$ cat config.mk
export PLATFORM = asap7
export DESIGN_NAME = au_sequencer_flat
export DESIGN_NICKNAME = d
export VERILOG_FILES = /design/src/rtl/au_pkg.sv /design/src/rtl/au_sequencer_if.sv /design/src/rtl/au_sequencer.sv /design/src/flat_wrapper.sv
export SDC_FILE = /design/constraint.sdc
export NUM_CORES = 1
export LEC_CHECK = 0
export BUFFER_PORTS_ARGS = -buffer_cell BUFx2_ASAP7_75t_R
export CORE_AREA = 1 1 19.9 12.6
export CORNER = BC
export CTS_BUF_LIST = BUFx16f_ASAP7_75t_R
export DETAILED_ROUTE_END_ITERATION = 10
export DIE_AREA = 0 0 20.9 13.6
export HOLD_SLACK_MARGIN = 10.0
export PLACE_DENSITY_LB_ADDON = 0.25
export SETUP_SLACK_MARGIN = 30.0
export SKIP_CTS_REPAIR_TIMING = 1
export SYNTH_ARGS = -nofsm -noshare
export SYNTH_HDL_FRONTEND = slang
export SYNTH_SLANG_ARGS = --single-unit
$ cat constraint.sdc
# times in ps, capacitances in fF
create_clock -name clk -period 619 [get_ports clk]
set_input_delay 185.7 -clock clk [delete_from_list [all_inputs] [get_ports clk]]
set_output_delay 185.7 -clock clk [all_outputs]
set_load 2 [all_outputs]
$ cat src/rtl/au_pkg.sv
// Shared types and constants for the 32-bit arithmetic unit and its sequencer.
package au_pkg;

    localparam int AU_W = 32;

    typedef enum logic [1:0] {
        AU_ADD = 2'b00,
        AU_SUB = 2'b01,
        AU_MUL = 2'b10,
        AU_DIV = 2'b11
    } au_op_e;

    typedef enum logic [1:0] {
        IDLE   = 2'd0,
        LAUNCH = 2'd1,
        RUN    = 2'd2,
        DONE   = 2'd3
    } au_seq_state_e;

    typedef struct packed {
        logic [AU_W-1:0] s;
        logic [AU_W-1:0] hi;
        logic [AU_W-1:0] lo;
        logic            zero;
        logic            dbz;
    } au_rsp_t;

endpackage

$ cat src/rtl/au_sequencer_if.sv
// Request/response handshake bundle between a requester and the AU sequencer.
interface au_sequencer_if;
    import au_pkg::*;

    logic            req_valid;
    logic            req_ready;
    logic [1:0]      req_op;
    logic [AU_W-1:0] req_a;
    logic [AU_W-1:0] req_b;

    logic            rsp_valid;
    logic            rsp_ready;
    logic [AU_W-1:0] rsp_s;
    logic [AU_W-1:0] rsp_hi;
    logic [AU_W-1:0] rsp_lo;
    logic            rsp_zero;
    logic            rsp_dbz;

    // Requester side: issues operations and consumes responses.
    modport master (
        output req_valid, req_op, req_a, req_b, rsp_ready,
        input  req_ready, rsp_valid, rsp_s, rsp_hi, rsp_lo, rsp_zero, rsp_dbz
    );

    // Sequencer side: accepts operations and presents responses.
    modport slave (
        input  req_valid, req_op, req_a, req_b, rsp_ready,
        output req_ready, rsp_valid, rsp_s, rsp_hi, rsp_lo, rsp_zero, rsp_dbz
    );

endinterface

$ cat src/rtl/au_sequencer.sv
// Issue/complete controller for AU_32b: launches one operation at a time,
// waits out its fixed latency, and holds the captured result for the consumer.
module au_sequencer
    import au_pkg::*;
#(
    parameter int ADDSUB_CYCLES = 1,
    parameter int MUL_CYCLES    = 32,
    parameter int DIV_CYCLES    = 32,
    parameter int CNT_W         = 6
) (
    input  logic             clk,
    input  logic             rst_n,
    au_sequencer_if.slave    bus,
    output logic             busy,
    output logic [AU_W-1:0]  au_a,
    output logic [AU_W-1:0]  au_b,
    output logic [1:0]       au_op,
    output logic             au_rst_n,
    input  logic [AU_W-1:0]  au_s,
    input  logic [AU_W-1:0]  au_hi,
    input  logic [AU_W-1:0]  au_lo,
    input  logic             au_zero
);

    localparam logic [1:0] S_IDLE   = 2'(IDLE);
    localparam logic [1:0] S_LAUNCH = 2'(LAUNCH);
    localparam logic [1:0] S_RUN    = 2'(RUN);
    localparam logic [1:0] S_DONE   = 2'(DONE);

    logic [1:0]       state;
    logic [CNT_W-1:0] cnt;
    logic [CNT_W-1:0] load_cnt;
    logic             launch_n;
    au_rsp_t          rsp;
    logic             is_dbz;

    // Latency to wait out for the operation being offered.
    always_comb begin
        load_cnt = CNT_W'(ADDSUB_CYCLES);
        case (bus.req_op)
            AU_MUL:  load_cnt = CNT_W'(MUL_CYCLES);
            AU_DIV:  load_cnt = CNT_W'(DIV_CYCLES);
            default: load_cnt = CNT_W'(ADDSUB_CYCLES);
        endcase
    end

    assign is_dbz = (bus.req_op == AU_DIV) && (bus.req_b == '0);

    // Main FSM: accept, pulse the AU reset, count latency, capture and hold.
    always_ff @(posedge clk or negedge rst_n) begin
        if (!rst_n) begin
            state    <= S_IDLE;
            cnt      <= '0;
            launch_n <= 1'b1;
            au_a     <= '0;
            au_b     <= '0;
            au_op    <= 2'b00;
            rsp      <= '0;
        end else begin
            case (state)
                S_IDLE: begin
                    if (bus.req_valid) begin
                        au_a  <= bus.req_a;
                        au_b  <= bus.req_b;
                        au_op <= bus.req_op;
                        cnt   <= load_cnt;
                        if (is_dbz) begin
                            rsp     <= '0;
                            rsp.dbz <= 1'b1;
                            state   <= S_DONE;
                        end else begin
                            launch_n <= 1'b0;
                            state    <= S_LAUNCH;
                        end
                    end
                end
                S_LAUNCH: begin
                    launch_n <= 1'b1;
                    state    <= S_RUN;
                end
                S_RUN: begin
                    if (cnt != '0) begin
                        cnt <= cnt - 1'b1;
                    end
                    if (cnt <= CNT_W'(1)) begin
                        rsp.s    <= au_s;
                        rsp.hi   <= au_hi;
                        rsp.lo   <= au_lo;
                        rsp.zero <= au_zero;
                        rsp.dbz  <= 1'b0;
                        state    <= S_DONE;
                    end
                end
                S_DONE: begin
                    if (bus.rsp_ready) begin
                        state <= S_IDLE;
                    end
                end
                default: state <= S_IDLE;
            endcase
        end
    end

    assign au_rst_n      = rst_n & launch_n;
    assign busy          = (state != S_IDLE);
    assign bus.req_ready = (state == S_IDLE);
    assign bus.rsp_valid = (state == S_DONE);
    assign bus.rsp_s     = rsp.s;
    assign bus.rsp_hi    = rsp.hi;
    assign bus.rsp_lo    = rsp.lo;
    assign bus.rsp_zero  = rsp.zero;
    assign bus.rsp_dbz   = rsp.dbz;

endmodule

$ cat src/flat_wrapper.sv
// flat-port wrapper written by rule: the top's interface ports become plain ports
module au_sequencer_flat import au_pkg::*;
#(
    parameter int ADDSUB_CYCLES = 1,
    parameter int MUL_CYCLES    = 32,
    parameter int DIV_CYCLES    = 32,
    parameter int CNT_W         = 6
)
  (clk, rst_n, busy, au_a, au_b, au_op, au_rst_n, au_s, au_hi, au_lo, au_zero, bus_req_valid, bus_req_op, bus_req_a, bus_req_b, bus_rsp_ready, bus_req_ready, bus_rsp_valid, bus_rsp_s, bus_rsp_hi, bus_rsp_lo, bus_rsp_zero, bus_rsp_dbz);
  au_sequencer_if bus_i ();
  input  logic clk;
  input  logic rst_n;
  output logic busy;
  output logic [AU_W-1:0] au_a;
  output logic [AU_W-1:0] au_b;
  output logic [1:0] au_op;
  output logic au_rst_n;
  input  logic [AU_W-1:0] au_s;
  input  logic [AU_W-1:0] au_hi;
  input  logic [AU_W-1:0] au_lo;
  input  logic au_zero;
  input wire logic [$bits(bus_i.req_valid)-1:0] bus_req_valid;
  input wire logic [$bits(bus_i.req_op)-1:0] bus_req_op;
  input wire logic [$bits(bus_i.req_a)-1:0] bus_req_a;
  input wire logic [$bits(bus_i.req_b)-1:0] bus_req_b;
  input wire logic [$bits(bus_i.rsp_ready)-1:0] bus_rsp_ready;
  output wire logic [$bits(bus_i.req_ready)-1:0] bus_req_ready;
  output wire logic [$bits(bus_i.rsp_valid)-1:0] bus_rsp_valid;
  output wire logic [$bits(bus_i.rsp_s)-1:0] bus_rsp_s;
  output wire logic [$bits(bus_i.rsp_hi)-1:0] bus_rsp_hi;
  output wire logic [$bits(bus_i.rsp_lo)-1:0] bus_rsp_lo;
  output wire logic [$bits(bus_i.rsp_zero)-1:0] bus_rsp_zero;
  output wire logic [$bits(bus_i.rsp_dbz)-1:0] bus_rsp_dbz;
  assign bus_i.req_valid = bus_req_valid;
  assign bus_i.req_op = bus_req_op;
  assign bus_i.req_a = bus_req_a;
  assign bus_i.req_b = bus_req_b;
  assign bus_i.rsp_ready = bus_rsp_ready;
  assign bus_req_ready = bus_i.req_ready;
  assign bus_rsp_valid = bus_i.rsp_valid;
  assign bus_rsp_s = bus_i.rsp_s;
  assign bus_rsp_hi = bus_i.rsp_hi;
  assign bus_rsp_lo = bus_i.rsp_lo;
  assign bus_rsp_zero = bus_i.rsp_zero;
  assign bus_rsp_dbz = bus_i.rsp_dbz;
  au_sequencer #(.ADDSUB_CYCLES(ADDSUB_CYCLES), .MUL_CYCLES(MUL_CYCLES), .DIV_CYCLES(DIV_CYCLES), .CNT_W(CNT_W)) u_core (.clk(clk), .rst_n(rst_n), .bus(bus_i), .busy(busy), .au_a(au_a), .au_b(au_b), .au_op(au_op), .au_rst_n(au_rst_n), .au_s(au_s), .au_hi(au_hi), .au_lo(au_lo), .au_zero(au_zero));
endmodule
$ cat asap7_excerpts/config.mk
# From asap7/config.mk (excerpt)
# A value set with ?= is a default, which the design's own settings replace.
export DONT_USE_CELLS          = *x1p*_ASAP7* *xp*_ASAP7*
export DONT_USE_CELLS          += SDF* ICG*
export IO_PLACER_H             ?= M4
export IO_PLACER_V             ?= M5
export MIN_ROUTING_LAYER       ?= M2
export MIN_CLK_ROUTING_LAYER   ?= M4
export MAX_ROUTING_LAYER       ?= M7
$ cat asap7_excerpts/tech.lef
# From asap7/lef/asap7_tech_1x_201209.lef (excerpt)
LAYER M2
  TYPE ROUTING ;
  DIRECTION HORIZONTAL ;
  WIDTH 0.018 ;
  PITCH 0.045 0.036 ;
END M2
LAYER M3
  TYPE ROUTING ;
  DIRECTION VERTICAL ;
  PITCH 0.036 ;
  WIDTH 0.018 ;
END M3
LAYER M4
  TYPE ROUTING ;
  DIRECTION HORIZONTAL ;
  PITCH 0.048 ;
  WIDTH 0.024 ;
END M4
LAYER M5
  TYPE ROUTING ;
  DIRECTION VERTICAL ;
  PITCH 0.048 ;
  WIDTH 0.024 ;
END M5
LAYER M6
  TYPE ROUTING ;
  DIRECTION HORIZONTAL ;
  PITCH 0.064 ;
  WIDTH 0.032 ;
END M6
LAYER M7
  TYPE ROUTING ;
  DIRECTION VERTICAL ;
  PITCH 0.064 ;
  WIDTH 0.032 ;
  TYPE ROUTING ;
  DIRECTION VERTICAL ;
END M7
# From asap7/lef/asap7sc7p5t_28_R_1x_220121a.lef (excerpt)
SITE asap7sc7p5t
  CLASS CORE ;
  SIZE 0.054 BY 0.270 ;
END asap7sc7p5t
$ cat asap7_excerpts/setRC.tcl
# From asap7/setRC.tcl (excerpt)
# Resistance in kohm and capacitance in fF, per um of wire. Final timing uses extracted values instead.
set_layer_rc -layer M2 -resistance 4.62311E-02 -capacitance 1.84542E-01
set_layer_rc -layer M3 -resistance 3.63251E-02 -capacitance 1.53955E-01
set_layer_rc -layer M4 -resistance 2.03083E-02 -capacitance 1.89434E-01
set_layer_rc -layer M5 -resistance 1.93005E-02 -capacitance 1.71593E-01
set_layer_rc -layer M6 -resistance 1.18619E-02 -capacitance 1.76146E-01
set_layer_rc -layer M7 -resistance 1.25311E-02 -capacitance 1.47030E-01
set_wire_rc -signal -resistance 3.23151E-02 -capacitance 1.73323E-01
set_wire_rc -clock -resistance 5.13971E-02 -capacitance 1.44549E-01
$ cat asap7_excerpts/cells.lib
/* Parts of the Liberty data used for synthesis and timing (excerpt, values as in the source).
   Cells: for some kinds of gate, the type with the most instances after synthesis. It also covers
   part of the worst setup path after layout. Delay tables are given for some arcs of that path, cut
   to the rows and columns near its slews and loads. The other tables are samples, cut to their
   first index points. All files have the units and conditions of the first. Other cells, attributes
   and tables are omitted. */
/* asap7/lib/NLDM/asap7sc7p5t_AO_RVT_FF_nldm_211120.lib.gz */
library (asap7sc7p5t_AO_RVT_FF_nldm_211120) {
  delay_model : table_lookup;
  capacitive_load_unit (1,ff);
  leakage_power_unit : "1pW";
  time_unit : "1ps";
  voltage_unit : "1V";
  input_threshold_pct_fall : 50;
  input_threshold_pct_rise : 50;
  nom_temperature : 0;
  nom_voltage : 0.77;
  output_threshold_pct_fall : 50;
  output_threshold_pct_rise : 50;
  slew_lower_threshold_pct_fall : 10;
  slew_lower_threshold_pct_rise : 10;
  slew_upper_threshold_pct_fall : 90;
  slew_upper_threshold_pct_rise : 90;
  operating_conditions (PVT_0P77V_0C) {
    process : 1;
    temperature : 0;
    voltage : 0.77;
  }
  cell (AO32x1_ASAP7_75t_R) {
    area : 0.11664;
    leakage_power () {
      value : 81.0493;
    }
    pin (Y) {
      direction : output;
      function : "(A1 * A2 * A3) + (B1 * B2)";
    }
    pin (A1) {
      direction : input;
      capacitance : 0.555933;
    }
    pin (A2) {
      direction : input;
      capacitance : 0.469737;
    }
    pin (A3) {
      direction : input;
      capacitance : 0.517448;
    }
    pin (B1) {
      direction : input;
      capacitance : 0.485909;
    }
    pin (B2) {
      direction : input;
      capacitance : 0.443089;
    }
  }
}
/* asap7/lib/NLDM/asap7sc7p5t_INVBUF_RVT_FF_nldm_220122.lib.gz */
library (asap7sc7p5t_INVBUF_RVT_FF_nldm_211120) {
  lu_table_template (delay_template_7x7_x1) {
    variable_1 : input_net_transition;
    variable_2 : total_output_net_capacitance;
  }
  cell (BUFx2_ASAP7_75t_R) {
    area : 0.0729;
    pin (Y) {
      direction : output;
      function : "A";
      timing () {
        related_pin : "A";
        timing_sense : positive_unate;
        timing_type : combinational;
        cell_rise (delay_template_7x7_x1) {
          index_1 ("5, 10");
          index_2 ("2.88, 5.76, 11.52");
          values ( \
            "15.1458, 19.2469, 27.0069", \
            "16.6819, 20.7855, 28.5441" \
          );
        }
      }
    }
    pin (A) {
      direction : input;
      capacitance : 0.577042;
    }
  }
  cell (BUFx3_ASAP7_75t_R) {
    area : 0.08748;
    pin (Y) {
      direction : output;
      function : "A";
      timing () {
        related_pin : "A";
        timing_sense : positive_unate;
        timing_type : combinational;
        cell_rise (delay_template_7x7_x1) {
          index_1 ("5, 10, 20");
          index_2 ("11.52, 23.04, 46.08, 92.16");
          values ( \
            "21.4832, 31.7658, 52.1587, 92.8633", \
            "22.9715, 33.2555, 53.6453, 94.3518", \
            "25.6585, 35.9459, 56.3511, 97.0527" \
          );
        }
      }
    }
    pin (A) {
      direction : input;
      capacitance : 0.693513;
    }
  }
  cell (INVx1_ASAP7_75t_R) {
    area : 0.04374;
    leakage_power () {
      value : 32.6162;
    }
    pin (Y) {
      direction : output;
      function : "!A";
    }
    pin (A) {
      direction : input;
      capacitance : 0.683716;
    }
  }
}
/* asap7/lib/NLDM/asap7sc7p5t_SIMPLE_RVT_FF_nldm_211120.lib.gz */
library (asap7sc7p5t_SIMPLE_RVT_FF_nldm_250407) {
  lu_table_template (delay_template_7x7) {
    variable_1 : input_net_transition;
    variable_2 : total_output_net_capacitance;
  }
  cell (AND2x2_ASAP7_75t_R) {
    area : 0.08748;
    pin (Y) {
      direction : output;
      function : "(A * B)";
      timing () {
        related_pin : "B";
        timing_sense : positive_unate;
        timing_type : combinational;
        cell_rise (delay_template_7x7) {
          index_1 ("80, 160");
          index_2 ("1.44, 2.88");
          values ( \
            "26.787, 29.3834", \
            "32.2677, 35.0826" \
          );
        }
      }
    }
    pin (A) {
      direction : input;
      capacitance : 0.565527;
    }
    pin (B) {
      direction : input;
      capacitance : 0.577011;
    }
  }
}
/* asap7/lib/NLDM/asap7sc7p5t_SEQ_RVT_FF_nldm_220123.lib */
library (asap7sc7p5t_SEQ_RVT_FF_nldm_220123) {
  power_lut_template (passive_power_template_7x1) {
    variable_1 : input_transition_time;
  }
  cell (DFFASRHQNx1_ASAP7_75t_R) {
    area : 0.37908;
    leakage_power () {
      value : 190.671;
    }
    pin (QN) {
      direction : output;
      function : "IQN";
    }
    pin (CLK) {
      direction : input;
      capacitance : 0.503152;
      internal_power () {
        when : "(!D * !RESETN * !SETN * !QN)";
        rise_power (passive_power_template_7x1) {
          index_1 ("5, 10");
          values ( \
            "0.3345, 0.32966" \
          );
        }
      }
    }
    pin (D) {
      direction : input;
      capacitance : 0.623429;
    }
    pin (RESETN) {
      direction : input;
      capacitance : 0.802909;
    }
    pin (SETN) {
      direction : input;
      capacitance : 1.16446;
    }
    ff (IQN,IQNN) {
      clear : "!SETN";
      clocked_on : "CLK";
      next_state : "!D";
      preset : "!RESETN";
    }
  }
}
# Word level (Yosys, flattened, before mapping)
# Cells that the tools add are included.
[totals]
register_bits = 173
input_bits = 167
out_inout_bits = 168
word_cells = 54
[classes]
n_addsub = 1
order_cmp = 1
eq_ne = 11
muxes = 16
n_bitwise = 1
reduce_logical = 13
[op_table]
columns = ["op", "n"]
rows = [
  ["$mux W98", 3],
  ["$pmux W98 S2", 1],
  ["$logic_not A32 Y1", 1],
  ["$mux W6", 3],
  ["$pmux W6 S2", 1],
  ["$reduce_and A3 Y1", 3],
  ["$eq A2 B2 Y1 const B", 4],
  ["$mux W2", 4],
  ["$pmux W2 S4", 1],
  ["$le A6 B1 Y1 const B", 1],
  ["$ne A2 B1 Y1 const B", 3],
  ["$ne A2 B2 Y1 const B", 3],
  ["$reduce_bool A2 Y1", 3],
  ["$reduce_bool A6 Y1", 1],
  ["$sub A6 B1 Y6 const B", 1],
  ["$reduce_and A4 Y1", 1],
  ["$eq A2 B1 Y1 const B", 1],
  ["$logic_not A2 Y1", 1],
  ["$mux W1", 2],
  ["$pmux W1 S2", 1],
  ["$reduce_and A2 Y1", 1],
  ["$reduce_or A2 Y1", 1],
  ["$and A1 B1 Y1", 1],
  ["$logic_and A1 B1 Y1", 1],
]

# Depth between registers and ports, before layout
[logic_depth]
word_depth = 5
mapped_depth = 7
ltp_nobuf = 5

# Least setup slack after synthesis
# Ideal clock, no wire load.
[synth_timing]
kind = "input to output"
startpoint = "in rst_n"
endpoint = "out au_rst_n"
t_arrival_ps = 199.8
required_time_ps = 433.3
setup_slack_ps = 233.5
cell_stages = 1
cell_sequence = "AND2x2"
[synth_between]
elab_chain_cells = 1
[synth_lines]
columns = ["item", "line", "text"]
rows = [
  ["start, declared", "flat_wrapper.sv:12", "input logic rst_n;"],
  ["$and A1 B1 Y1", "au_sequencer.sv:104", "assign au_rst_n = rst_n & launch_n;"],
  ["end, declared", "flat_wrapper.sv:17", "output logic au_rst_n;"],
]
# Every way passes these cells.

# Final worst setup path
# Ends and elaborated chain as after synthesis.

# The excerpt's cells in the synthesized netlist
[synth_cells_by_type]
columns = ["cell_type", "n", "total_area_um2"]
rows = [
  ["DFFASRHQNx1", 173, 65.581],
  ["INVx1", 172, 7.523],
  ["AO32x1", 97, 11.314],
  ["AND2x2", 71, 6.211],
  ["BUFx2", 44, 3.208],
  ["other types (19)", 114, 11.081],
  ["all cells", 671, 104.918],
]

# Worst setup path after layout, arc by arc
# Loads are pin plus wire capacitance. Wire resistance can move a delay away from a plain table lookup.
[layout_path_start]
kind = "input to output"
port_arrival_ps = 185.7
[layout_path_arcs]
columns = ["cell_type", "arc", "edge_in_out", "wire_delay_in_ps", "input_transition_ps", "load_cap_fF", "cell_delay_ps"]
rows = [
  ["BUFx3", "A -> Y", "rise -> rise", 0.1, 0.2, 41.83, 39.5],
  ["AND2x2", "B -> Y", "rise -> rise", 15.5, 105.6, 0.94, 27.6],
  ["BUFx2", "A -> Y", "rise -> rise", 0.1, 9.5, 3.13, 16.4],
]
[layout_path_end]
t_arrival_ps = 286.0
required_time_ps = 433.3
setup_slack_ps = 147.3

==> metrics.cfg <==
[status]
status=finished, final reports clean

[final_layout]
ff_latch_area_um2=65.6
multi_input_area_um2=27.8
layout-drive-gt1-share_pct=38.1
fillers=1118
syn2layout_area_growth_pct=35.8
diodes=0
finalNetCount=1322
stdcell_area_um2=142

[floorplan]
initial_core_util_pct=49.1
die_w_um=20.9
die_h_um=13.6
core_um2=214
rows=42
die_area_um2=284
io_pins=335

[worst_setup_path]
ff2ff_setup_slack_ps=317
path_buf_inv=2
reg2reg_from=u_core.cnt[2]
critPathSlowestCell=BUFx3
reg2regPathDepth=6
max_stage_delay_ps=39
critPathMaxFanout=42
cp-end-kind=output port
critical_path.top_delay_family=buffers and inverters
criticalPathCategory=input port to output port
crit_required_ps=433
worstPathArrival_ps=286
reg2reg_to=u_core.bus.rsp_s[3]
worstSetupStartpointType=input port
path_cells=BUFx3, AND2x2, BUFx2

[hold_path]
worstHoldEndpoint=u_core.bus.rsp_dbz
hold-path-cell-count=1
hp-class=flip-flop to flip-flop
hold_start=u_core.bus.rsp_dbz

[power_and_ir_drop]
power_density_mw_per_mm2=15100
p_leak_nw=61.5
total_power_mw=2.15
peakVddDrop_v=0.00514

[grt]
grtUsagem3_pct=19.5
track_usage_pct=11.5
grt_pass1_wl_um=4110
use_m4_pct=7.08
m2_usage_pct=26.8
grt_pass1_vias=7765
grt_max_degree=100
top_usage_layer=M2
grt-ovfl-total=0

[synthesis]
ys_top_cells_by_area=DFFASRHQNx1 (63%), AO32x1 (11%), INVx1 (7.2%)
ys_seq_area_share_pct=62.5
syn_area_per_cell_um2=0.156
synth-seq-cells=173
synth_top_area_cell=DFFASRHQNx1
yosysWarnings=1
netlist.area_leader.share_pct=62.5
syn_area_um2=105
synthCells=671
synth_cell_types=24

[sta]
tightestPinTransition_ps=276
hold_viol_final=0
finalClockSkew_ps=6.54
drv_slew=0
setup_ws_ps=147
rsz0062_at_grt=no
finalSetupViolations=0
max_freq_mhz=2120
worst_hold_slack_ps=42.4
fin_setup_tns_ps=0
timing.final.crit_share_pct=76.2
period_needed_ps=472
max_slew_margin_pct=13.9

[flow_run]
maxCapViolCount=0

[route]
drt-total-wl_um=2690
num_vias=8503
drt_iter0_drc=239
ant_nets=0
post_drt_wl_per_cell_um=2.15
drc=0
drt-pass1-iter-count=4
via_per_inst=6.79

[clocking]
cts_htree_levels=4
cts_num_sinks=173
clockBufferDepth=2
cts_tree=built
clkLatencyLatePin_ps=49
root_buffer=BUFx16f
cts_buffers=17
clkTransAtPathRegs_ps=10

[placed_design]
post-place-ws_ps=154
portBuffers=334
gp_congestion=0.581
place_hpwl_um=1980
dpl_cell_area_um2=136

## synth_stat cells
cell and count:
OR4x1 6, AOI22x1 1, INVx1 172, NAND2x1 8
DFFASRHQNx1 173, AND2x2 71, AOI211x1 1, AO21x1 73
OA21x2 2, BUFx12f 3, AOI21x1 2, AND4x1 1
AO32x1 97, BUFx2 44, OA211x2 2, OR2x2 1
OR3x1 2, AND5x1 2, TIEHIx1 1, NOR3x1 1
AND3x1 2, NOR2x1 2, OR5x1 3, AO21x2 1
## power by group
| part | switching, mW | leakage, nW | total, mW | internal, mW |
|---|---|---|---|---|
| sequential | 0.0694 | 19.2 | 0.762 | 0.693 |
| combinational | 0.520 | 36.1 | 0.942 | 0.422 |
| clock | 0.182 | 6.21 | 0.442 | 0.261 |
## sequential cells by signal, indices dropped and copies added (netlist names)
signal and cells:
u_core.au_a 32, u_core.au_b 32, u_core.au_op 2, u_core.bus.rsp_dbz 1, u_core.bus.rsp_hi 32, u_core.bus.rsp_lo 32, u_core.bus.rsp_s 32, u_core.bus.rsp_zero 1
u_core.cnt 6, u_core.launch_n 1, u_core.state 2
## stage by stage
stage	std cells	utilization [%]
after floorplan	843	-
after detailed placement	1220	63.6
after global placement	1220	63.6
after CTS	1252	66.7
after global routing	1252	66.7
final	1252	66.7
## worst max-delay path by stage
stage               startpoint  slack (ps)  cells after the start  endpoint
floorplan                rst_n         234                      1  au_rst_n
global placement         rst_n         154                      3  au_rst_n
detailed placement       rst_n         154                      3  au_rst_n
CTS                      rst_n         153                      3  au_rst_n
global route             rst_n         144                      3  au_rst_n
finish                   rst_n         147                      3  au_rst_n
## logic make-up (layout without fill, tap and decap cells)
kind of cell | count (synthesis) | after routing | share of synthesized area (%)
buf+inv | 219 | 544 | 11.0
compound gates | 179 | 179 | 17.9
flops | 173 | 173 | 62.5
simple gates | 99 | 99 | 8.56
other cells | 1 | 173 | 0.0417
## cells in the final DEF (no fill, tap or decap), drive strengths merged
master	count
OA211	2
TIEHI	173
INV	187
NOR2	2
AO21	74
OR4	6
AND5	2
OR2	1
AND3	2
OR3	2
OA21	2
AND4	1
AOI211	1
AOI21	2
AO32	97
OR5	3
DFFASRHQN	173
NOR3	1
AND2	71
BUF	357
AOI22	1
NAND2	8
## metal layers
| metal | vias up | wire [um] |
|---|---|---|
| M7 | - | 0 |
| M6 | 0 | 2 |
| M5 | 2 | 170 |
| M4 | 208 | 492 |
| M3 | 845 | 1110 |
| M2 | 4438 | 913 |
| M1 | 3010 | - |
## cell type report
| cell class | count | area share [%] |
|---|---|---|
| multi-input combinational | 278 | 19.5 |
| tap | 84 | 1.72 |
| clock inverter | 15 | 0.727 |
| timing repair buffer | 340 | 17.6 |
| clock buffer | 17 | 3.83 |
| inverter | 172 | 5.28 |
| tie | 173 | 5.31 |
| sequential | 173 | 46.0 |
Power figures use the tool's default switching activity.
